==> src/rtl/cpu_pkg.sv <==
// Shared definitions for the 16-bit CPU front end: default datapath width,
// reset vector and the fetch-stage state encoding.
package cpu_pkg;

    localparam int              CPU_WIDTH        = 16;
    localparam logic [15:0]     CPU_RESET_VECTOR = 16'h0000;

    typedef enum logic [1:0] {
        IDLE = 2'd0,
        REQ  = 2'd1,
        HOLD = 2'd2
    } fetch_state_t;

endpackage

==> src/rtl/pc_reg.sv <==
// Program counter register. A branch load has priority over the
// post-delivery increment; otherwise the value holds. The next-state value
// is exported so the fetch FSM can latch the address of a back-to-back
// request in the same edge that advances the PC.
module pc_reg #(
    parameter int               WIDTH        = 16,
    parameter logic [WIDTH-1:0] RESET_VECTOR = '0,
    parameter int               PC_INC       = 1
) (
    input  logic             clk,
    input  logic             rst_n,
    input  logic             load_i,
    input  logic [WIDTH-1:0] load_val_i,
    input  logic             inc_i,
    output logic [WIDTH-1:0] pc_d_o,
    output logic [WIDTH-1:0] pc_o
);

    logic [WIDTH-1:0] pc_q;
    logic [WIDTH-1:0] pc_d;

    // Next PC: branch load, else wrap-around increment, else hold.
    always_comb begin
        pc_d = pc_q;
        if (load_i) begin
            pc_d = load_val_i;
        end else if (inc_i) begin
            pc_d = pc_q + WIDTH'(PC_INC);
        end
    end

    // PC storage with asynchronous reset to the reset vector.
    always_ff @(posedge clk or negedge rst_n) begin
        if (!rst_n) begin
            pc_q <= RESET_VECTOR;
        end else begin
            pc_q <= pc_d;
        end
    end

    assign pc_d_o = pc_d;
    assign pc_o   = pc_q;

endmodule

==> src/rtl/pc_fetch_unit.sv <==
// Program-counter and instruction-fetch stage.
//
//   state | meaning
//   IDLE  | first cycle out of reset, no request yet
//   REQ   | request outstanding at imem_addr, waiting for imem_ack
//   HOLD  | stalled between requests, imem_req low
//
// A branch while a request is outstanding sets flush so the word that is
// still in flight at the old address gets dropped when its ack returns.
module pc_fetch_unit
    import cpu_pkg::*;
#(
    parameter int               WIDTH        = CPU_WIDTH,
    parameter logic [WIDTH-1:0] RESET_VECTOR = WIDTH'(CPU_RESET_VECTOR),
    parameter int               PC_INC       = 1
) (
    input  logic             clk,
    input  logic             rst_n,
    input  logic             stall,
    input  logic             branch_en,
    input  logic [WIDTH-1:0] branch_target,
    output logic             imem_req,
    output logic [WIDTH-1:0] imem_addr,
    input  logic             imem_ack,
    input  logic [WIDTH-1:0] imem_rdata,
    output logic             instr_valid,
    output logic [WIDTH-1:0] instr,
    output logic [WIDTH-1:0] instr_pc,
    output logic [WIDTH-1:0] pc
);

    fetch_state_t     state_q;
    fetch_state_t     state_d;
    logic             flush_q;
    logic             imem_req_q;
    logic [WIDTH-1:0] imem_addr_q;
    logic             instr_valid_q;
    logic [WIDTH-1:0] instr_q;
    logic [WIDTH-1:0] instr_pc_q;
    logic [WIDTH-1:0] pc_q;
    logic [WIDTH-1:0] pc_d;

    logic ack_acc;
    logic deliver;
    logic start_req;

    // Acks are only honoured while a request is actually outstanding.
    assign ack_acc   = (state_q == REQ) && imem_ack;
    assign deliver   = ack_acc && !flush_q && !branch_en;
    assign start_req = (state_d == REQ) && ((state_q != REQ) || ack_acc);

    pc_reg #(
        .WIDTH        (WIDTH),
        .RESET_VECTOR (RESET_VECTOR),
        .PC_INC       (PC_INC)
    ) u_pc_reg (
        .clk        (clk),
        .rst_n      (rst_n),
        .load_i     (branch_en),
        .load_val_i (branch_target),
        .inc_i      (deliver),
        .pc_d_o     (pc_d),
        .pc_o       (pc_q)
    );

    // Next fetch state; stall only gates the start of a new request.
    always_comb begin
        state_d = state_q;
        case (state_q)
            IDLE:    state_d = stall ? HOLD : REQ;
            REQ:     if (imem_ack) state_d = stall ? HOLD : REQ;
            HOLD:    state_d = stall ? HOLD : REQ;
            default: state_d = IDLE;
        endcase
    end

    // FSM state, flush tracking and all registered outputs.
    always_ff @(posedge clk or negedge rst_n) begin
        if (!rst_n) begin
            state_q       <= IDLE;
            flush_q       <= 1'b0;
            imem_req_q    <= 1'b0;
            imem_addr_q   <= RESET_VECTOR;
            instr_valid_q <= 1'b0;
            instr_q       <= '0;
            instr_pc_q    <= '0;
        end else begin
            state_q       <= state_d;
            imem_req_q    <= (state_d == REQ);
            instr_valid_q <= deliver;
            if (start_req) begin
                imem_addr_q <= pc_d;
            end
            if (deliver) begin
                instr_q    <= imem_rdata;
                instr_pc_q <= pc_q;
            end
            if (ack_acc) begin
                flush_q <= 1'b0;
            end else if (branch_en && (state_q == REQ)) begin
                flush_q <= 1'b1;
            end
        end
    end

    assign imem_req    = imem_req_q;
    assign imem_addr   = imem_addr_q;
    assign instr_valid = instr_valid_q;
    assign instr       = instr_q;
    assign instr_pc    = instr_pc_q;
    assign pc          = pc_q;

endmodule

==> config.mk <==
export PLATFORM = ihp-sg13g2
export DESIGN_NAME = pc_fetch_unit
export DESIGN_NICKNAME = d
export VERILOG_FILES = /design/src/rtl/cpu_pkg.sv /design/src/rtl/pc_reg.sv /design/src/rtl/pc_fetch_unit.sv
export SDC_FILE = /design/constraint.sdc
export NUM_CORES = 1
export LEC_CHECK = 0
export BUFFER_PORTS_ARGS = -buffer_cell sg13g2_buf_2
export CAP_MARGIN = 30
export CORE_MARGIN = 20
export CORE_UTILIZATION = 51
export CTS_CLUSTER_DIAMETER = 60
export DETAILED_ROUTE_END_ITERATION = 10
export PLACE_DENSITY = 0.81
export SYNTH_ARGS = -nofsm -noshare
export SYNTH_HDL_FRONTEND = slang
export SYNTH_SLANG_ARGS = --single-unit
==> constraint.sdc <==
create_clock -name clk -period 1.6 [get_ports clk]
set_input_delay 0.48 -clock clk [delete_from_list [all_inputs] [get_ports clk]]
set_output_delay 0.48 -clock clk [all_outputs]
set_load 0.05 [all_outputs]
==> metrics.cfg, run 1 <==
[run_status]
outcome = finished, violations left
violations = fanout limit

[route]
drt-initial-drc-count = 136
drtPass1Iterations = 4
num_vias = 2276
routedWlPerCell_um = 27.8
drt_wl_total_mm = 11.0
final_antenna_net_count = 0
drc_errors = 0
viasPerCell = 5.76

[timing]
final_hold_viol_count = 0
setup_ws_ns = 0.231
period_minus_slack_ns = 1.37
drv_fanout = 1
fin_skew_ns = 0.00207
grt_setup_unrepaired = false
fmax_ghz = 0.731
fin_crit_sh = 0.856
timing_worst_slew_pin_value_ns = 0.329
slew_headroom = 0.869
slew_violations = 0
setup_viol = 0

[logic_synthesis]
synth_area_leader_cell = dfrbpq_1
syn-cell-area_sq_um = 5410
avgSynthCellArea_sq_um = 22.3
synth_seq_area_share = 0.615
netlist_top_cells_area = dfrbpq_1, mux2_1, xnor2_1
synthCells = 243
synth_seq_cells = 68
synth_top_area_share = 0.615
syn_nets = 280
ys_warn_count = 1
yosys.cell_types.count = 26

[pwr]
powerDensity_nw_per_um2 = 875
p_switching_mw = 1.81
vdd_drop_max_v = 0.00618
internal-power_mw = 4.32
power_frac_comb = 0.284
power_mw = 6.13
seqPwrFrac = 0.514
p_sw_frac = 0.295
leakage_nw = 244
p_clk_frac = 0.202

[finish]
multi_input_area_sq_um = 1940
final_cell_mix = buf_2, dfrbpq_1, mux2_1, inv_1, buf_1
antenna_cells = 0
fin_cells = 395
fillCellCount = 465
area_growth_pct = 29.5
design_area_sq_um = 7010
nets = 422
drive_gt1_frac = 0.329
mostFrequentLayoutCell = buf_2
seqCellArea_sq_um = 3330

[clocking]
clk_latency_ns = 0.33
numClockSinks = 68
cts_tree = built
clock_path_buffers = 2
postCtsSetupBuffers = 0
clkTransAtPathRegs_ns = 0.03
cts_resized = 0
ctsHoldBuffers = 0
cts.htree.levels = 4
cts_buffers = 17
cts-root-buf = buf_4

[setup_path]
critPathKind = flop to flop
cp-start-kind = flop
end_kind = flop
crit_path_max_fanout = 8
rr_worst_depth = 5
crit_arrival_ns = 1.58
cp.required_ns = 1.81

[grt]
first_global_vias = 2354
grt_pass1_wl_mm = 16.2
grt_use_total = 0.0754
grt_max_degree = 17
grt_antenna_before_repair = 0
grt-ovfl-total = 0

[floorplan]
die_w_um = 143
core-area_sq_um = 10100
io_pins = 103
start_util = 0.536
tap_cells = 0
dieArea_sq_um = 20500
die_h_um = 143
rows = 26

[worst_hold_path]
hold_path_depth = 2
min_path_type = flop to flop

[placed_design]
portBuffers = 102
dp_cells = 366
place.gp.congestion = 0.501
dpl_cell_area_sq_um = 6550
hpwl_mm = 8.86
dp_slack_ns = -0.0143

[job]
drv_cap = 0

cells by family (layout without fill, tap and decap cells):
group	count (synthesis)	after routing	synth area share
AOI/OAI and AO/OA	35	35	0.0650
buffers and inverters	22	174	0.0265
muxes	46	46	0.154
xor gates and xnor gates	15	15	0.0402
and+or+nand+nor	57	57	0.0986
DFF	68	68	0.615
power by group through the flow:
stage                     Combinational (mW)  Sequential (mW)  Clock [mW]
after floorplan                        0.362             3.98           0
after global placement                  1.75             3.17           0
after detailed placement                1.76             3.18           0
after CTS                               1.77             3.16        1.27
after global routing                    1.83             3.20        1.33
final                                   1.74             3.15        1.24
sequential cells by signal (all words and copies together) (netlist names):
name           count
flush_q            1
imem_addr         16
instr             16
instr_pc          16
instr_valid        1
state_q            2
u_pc_reg.pc_o     16
worst paths after layout:
path                             from                 to  slack [ns]
hold / removal                flush_q            flush_q        0.29
setup / recovery           state_q[0]  u_pc_reg.pc_o[13]        0.23
hold reg to reg               flush_q            flush_q        0.29
max in group asynchronous       rst_n           instr[0]        0.81
setup reg to reg           state_q[0]  u_pc_reg.pc_o[13]        0.23
min in group asynchronous       rst_n   u_pc_reg.pc_o[5]        0.40
synth_stat cells:
cell      instances
a21o_1            9
a21oi_1           8
a22oi_1           1
and2_1            2
and3_1            2
and4_1            1
buf_1             5
buf_2             4
dfrbpq_1         68
inv_1            13
mux2_1           46
nand2_1          12
nand2b_1          3
nand3_1          16
nand3b_1          1
nand4_1           5
nor2_1            4
nor2_2            1
nor2b_1           3
nor3_1            2
nor4_1            3
nor4_2            1
o21ai_1          17
or2_1             1
xnor2_1          11
xor2_1            4
metrics by stage:
step                utilization  hold WS [ns]  setup TNS, ns
finish                    0.694         0.293              0
global route              0.694         0.292              0
CTS                       0.694         0.294              0
detailed placement        0.649         0.284        -0.0351
global placement          0.649         0.276              0
floorplan                     -         0.269              0
routing by layer:
layer / wire, um / GRT usage / up-vias
Metal5: 0 / 0 / -
Metal1: - / - / 1207
Metal3: 4710 / 0.115 / 40
Metal2: 6120 / 0.196 / 1029
Metal4: 164 / 0 / 0
worst max-delay path, stage by stage (launching register included):
cell and delay, ns:
dfrbpq_1 0.25, nand3b_1 0.19, nor4_2 0.34, nand4_1 0.19, xnor2_1 0.15, mux2_1 0.13
area by class of cell:
class,instances,area share
multi-input combinational,153,0.276
clock buffer,17,0.0559
clock inverter,12,0.00932
timing repair buffer,132,0.173
sequential,68,0.475
inverter,13,0.0101
(Power assumes the default switching activity.)
==> run 2: changes to the inputs <==
--- a/config.mk
+++ b/config.mk
@@ -5,7 +5,7 @@
 export SDC_FILE = /design/constraint.sdc
 export NUM_CORES = 1
 export LEC_CHECK = 0
-export BUFFER_PORTS_ARGS = -buffer_cell sg13g2_buf_2
+export BUFFER_PORTS_ARGS = -buffer_cell sg13g2_buf_4
 export CAP_MARGIN = 30
 export CORE_MARGIN = 20
 export CORE_UTILIZATION = 51
==> run 2 against run 1 <==
  * The run still ends with fanout limit unresolved
  * Utilization increased by 5.8 points
  * Largest cell class unchanged
  * Cell area rose by 8.4%
  * Count of clock-buffer cells in the layout stayed put
  * Clock skew up 0.00075 ns
  * Highest routed layer is now Metal5
  * Critical path depth stayed put
  * Register-to-register slack worse by 0.03 ns
==> metrics.cfg, run 2 (synthesis results as in run 1) <==
[run_status]
outcome = finished, violations left
violations = fanout limit

[floorplan]
io_pins = 103
die_w_um = 143
core-area_sq_um = 10100
rows = 26
tap_cells = 0
dieArea_sq_um = 20500
start_util = 0.536
die_h_um = 143

[setup_path]
crit_path_max_fanout = 8
end_kind = flop
r2r_end = imem_addr[10]
startpoint = state_q[0]
cp.required_ns = 1.81
r2r_start = state_q[0]
reg2reg_slack_ns = 0.20
crit_arrival_ns = 1.61
cp-start-kind = flop
cp-endpoint = imem_addr[10]
critPathKind = flop to flop
rr_worst_depth = 5

[route]
num_vias = 2294
drt-initial-drc-count = 148
viasPerCell = 5.79
drt_wl_total_mm = 11.4
final_antenna_net_count = 0
drtPass1Iterations = 4
drc_errors = 0
routedWlPerCell_um = 28.8

[timing]
final_hold_viol_count = 0
fin_crit_sh = 0.874
setup_viol = 0
timing_worst_slew_pin_value_ns = 0.317
hold_slack_ns = 0.293
grt_setup_unrepaired = false
fin_skew_ns = 0.00282
fmax_ghz = 0.715
period_minus_slack_ns = 1.40
drv_fanout = 1
slew_headroom = 0.874
slew_violations = 0

[clocking]
numClockSinks = 68
clkTransAtPathRegs_ns = 0.03
clock_path_buffers = 2
cts-root-buf = buf_4
cts.htree.levels = 4
postCtsSetupBuffers = 0
cts_tree = built
cts_resized = 0
clk_latency_ns = 0.33
cts_buffers = 17
ctsHoldBuffers = 0

[job]
drv_cap = 0

[finish]
final_cell_mix = buf_4, dfrbpq_1, mux2_1, inv_1
antenna_cells = 0
drive_gt1_frac = 0.331
nets = 423
mostFrequentLayoutCell = buf_4
area_growth_pct = 40.4

[worst_hold_path]
min_path_type = flop to flop

[pwr]
power_mw = 6.41
powerDensity_nw_per_um2 = 843
vdd_drop_max_v = 0.00908
leakage_nw = 224

[grt]
grt_use_total = 0.0793
grt_pass1_wl_mm = 17.2
grt_antenna_before_repair = 0
grt_max_degree = 17
grt-ovfl-total = 0
first_global_vias = 2407

[placed_design]
place.gp.congestion = 0.504
hpwl_mm = 9.38
portBuffers = 102

-- run 2: worst min-delay path by stage --
stage / startpoint / to / slack (ns) / cells after the start
global placement: imem_addr[5] / imem_addr[5] / 0.28 / 2
global route: stall / state_q[1] / 0.28 / 3
CTS: stall / state_q[1] / 0.29 / 3
floorplan: flush_q / flush_q / 0.27 / 2
detailed placement: flush_q / flush_q / 0.29 / 2
finish: imem_addr[7] / imem_addr[7] / 0.29 / 2
-- run 2: cell type report --
cell class	instances	area [sq um]
Multi-Input combinational cell	153	1940
Inverter	13	70.8
Timing Repair Buffer	133	1800
Clock buffer	17	392
Clock inverter	12	65.3
Sequential cell	68	3330
Fill cell	418	2500
-- run 2: metrics by stage --
step	area [sq um]	util	worst slack, ns	setup TNS (ns)	cells
final	7600	0.753	0.202	0	396
after global routing	7600	0.753	0.105	0	396
after CTS	7600	0.753	0.208	0	396
after detailed placement	7140	0.707	-0.00981	-0.00981	367
after global placement	7140	0.707	0.0253	0	367
after floorplan	5410	-	0.148	0	243
-- run 2: worst max-delay path: stages (launching register included) --
cell	delay, ns
dfrbpq_1	0.26
nor2b_1	0.23
nand4_1	0.21
nor3_1	0.27
xor2_1	0.18
a21o_1	0.13
-- run 2: layer usage --
layer / track usage / up-vias / share of wire / wire length (um)
Metal1: - / 1206 / - / -
Metal3: 0.114 / 42 / 0.41 / 4680
Metal4: 0 / 2 / 0.028 / 325
Metal5: 0 / - / 0.0017 / 19
Metal2: 0.215 / 1044 / 0.56 / 6380
-- run 2: where the power goes --
part	switching, mW	internal [mW]	total, mW
Sequential	0.214	2.97	3.18
Clock	0.468	0.774	1.24
Combinational	1.17	0.814	1.98
==> run 3: changes to the inputs <==
--- a/config.mk
+++ b/config.mk
@@ -8,10 +8,11 @@
 export BUFFER_PORTS_ARGS = -buffer_cell sg13g2_buf_4
 export CAP_MARGIN = 30
 export CORE_MARGIN = 20
-export CORE_UTILIZATION = 51
+export CORE_UTILIZATION = 46
 export CTS_CLUSTER_DIAMETER = 60
 export DETAILED_ROUTE_END_ITERATION = 10
-export PLACE_DENSITY = 0.81
+export GPL_TIMING_DRIVEN = 0
+export PLACE_DENSITY = 0.77
 export SYNTH_ARGS = -nofsm -noshare
 export SYNTH_HDL_FRONTEND = slang
 export SYNTH_SLANG_ARGS = --single-unit
==> constraint.sdc (replaced) <==
create_clock -name clk -period 1.15 [get_ports clk]
set_input_delay 0.345 -clock clk [delete_from_list [all_inputs] [get_ports clk]]
set_output_delay 0.345 -clock clk [all_outputs]
set_load 0.05 [all_outputs]
==> run 3 against run 2 <==
  * The flow finishes with violations (fanout limit, setup timing)
  * Cell area is 3.8% higher
  * Clock power increased by 43%
  * Utilization shrank 3.7 points
  * Critical path type unchanged
==> metrics.cfg, run 3 (synthesis results as in run 1) <==
[worst_hold_path]
min_path_type = input port to flop

[route]
drc_errors = 0
drt_wl_total_mm = 12.2
routedWlPerCell_um = 28.8
num_vias = 2393
wl_metal3_mm = 5.14
drt-initial-drc-count = 160
drtPass1Iterations = 4
viasPerCell = 5.67
wl_metal2_mm = 6.79
final_antenna_net_count = 0
wl_metal4_um = 216

[finish]
final_cell_mix = buf_4, dfrbpq_1, mux2_1, buf_1, inv_1
design_area_sq_um = 7890
area_growth_pct = 45.8
multi_input_area_sq_um = 2020
nets = 446
drive_gt1_frac = 0.379
fillCellCount = 464
seqCellArea_sq_um = 3350
fin_cells = 422
antenna_cells = 0
mostFrequentLayoutCell = buf_4

[placed_design]
dp_cells = 364
place.gp.congestion = 0.515
dp_slack_ns = -0.441
dpl_cell_area_sq_um = 7040
hpwl_mm = 9.22
portBuffers = 101

[grt]
first_global_vias = 2477
grt_util_metal4 = 0
grt_busiest_layer = Metal2
grt_pass1_wl_mm = 17.7
grt_max_degree = 17
grt_antenna_before_repair = 0
metal3_usage = 0.113
grt_use_metal2 = 0.197
grt_use_total = 0.0752
grt-ovfl-total = 0

[clocking]
clk_latency_ns = 0.33
clock_path_buffers = 2
cts-root-buf = buf_4
numClockSinks = 68
clkTransAtPathRegs_ns = 0.03
ctsHoldBuffers = 0
cts_tree = built
cts_buffers = 17
cts.htree.levels = 4

[setup_path]
critPathKind = flop to flop
end_kind = flop
crit_arrival_ns = 1.42
cp-start-kind = flop
crit_path_max_fanout = 5
cp.required_ns = 1.36

[run_status]
violations = fanout limit, setup timing
outcome = finished, violations left

[pwr]
leakage_nw = 272
power_frac_comb = 0.314
internal-power_mw = 6.41
seqPwrFrac = 0.490
vdd_drop_max_v = 0.0124
p_switching_mw = 2.62
p_clk_frac = 0.196
powerDensity_nw_per_um2 = 1140
p_sw_frac = 0.290

[timing]
setup_viol = 12
grt_setup_unrepaired = true
timing_worst_slew_pin_value_ns = 0.240
setup_ws_ns = -0.0626
fin_crit_sh = 1.05
slew_headroom = 0.904
fmax_ghz = 0.825
slew_violations = 0
drv_fanout = 1
fin_setup_tns_ns = -0.322
final_hold_viol_count = 0
period_minus_slack_ns = 1.21
fin_skew_ns = 0.00464
hold_slack_ns = 0.173

[floorplan]
tap_cells = 0
die_w_um = 148
start_util = 0.491
dieArea_sq_um = 22000
io_pins = 103
die_h_um = 148
rows = 27
core-area_sq_um = 11000

[job]
drv_cap = 0

==> run 3: changes by cell type in the layout (fill, tap and decap cells not counted), sizes merged <==
cell,before,now
buf,150,176
==> run 3: path summary, 6_finish.rpt <==
check / startpoint / to / slack (ns) / depth (start not counted)
worst max-delay path: flush_q / u_pc_reg.pc_o[11] / -0.06 / 7
worst min-delay path: stall / state_q[1] / 0.17 / 3
worst max register to register: flush_q / u_pc_reg.pc_o[11] / -0.06 / 7
worst min register to register: imem_addr[7] / imem_addr[7] / 0.30 / 2
max in group asynchronous: rst_n / instr_pc[0] / 0.06 / 5
min in group asynchronous: rst_n / instr_pc[8] / 0.53 / 3
==> run 3: final cells by class <==
cell class | instances | area share
inverters | 13 | 0.00897
clock buffers | 20 | 0.0524
multi-input cells | 153 | 0.256
repair buffers | 147 | 0.237
clock inverters | 12 | 0.00828
flip-flops and latches | 68 | 0.424
plain buffers | 9 | 0.0133
==> run 3: per-stage QoR <==
stage          power [mW]  utilization
2_1_floorplan        6.04            -
3_3_place_gp         7.18        0.625
3_5_place_dp         7.23        0.638
4_1_cts              9.06        0.699
5_1_grt              9.35        0.716
6_report             9.03        0.716
==> run 3: power groups by stage <==
stage | clock [mW] | sequential (mW) | combinational [mW]
floorplan | 0 | 5.54 | 0.504
global placement | 0 | 4.43 | 2.74
detailed placement | 0 | 4.45 | 2.78
CTS | 1.80 | 4.42 | 2.83
global route | 1.89 | 4.49 | 2.97
finish | 1.77 | 4.42 | 2.84
==> run 3: layer usage <==
layer | part of all wire | vias to the layer above
Metal5 | 0 | -
Metal1 | - | 1260
Metal3 | 0.42 | 40
Metal2 | 0.56 | 1093
Metal4 | 0.018 | 0
==> run 3: what timing repair did <==
action | in CTS | in global routing
setup endpoints to repair | 63 | 55
gates resized for setup | 20 | 19
pin swaps | 10 | 13
setup buffers | 13 | 13
==> run 3: critical path: stages (launching register included) <==
cell and delay [ns]:
dfrbpq_1 0.19, nand2b_2 0.17, nor4_2 0.15, buf_2 0.13
buf_1 0.09, nand3_1 0.10, xnor2_1 0.14, mux2_1 0.13
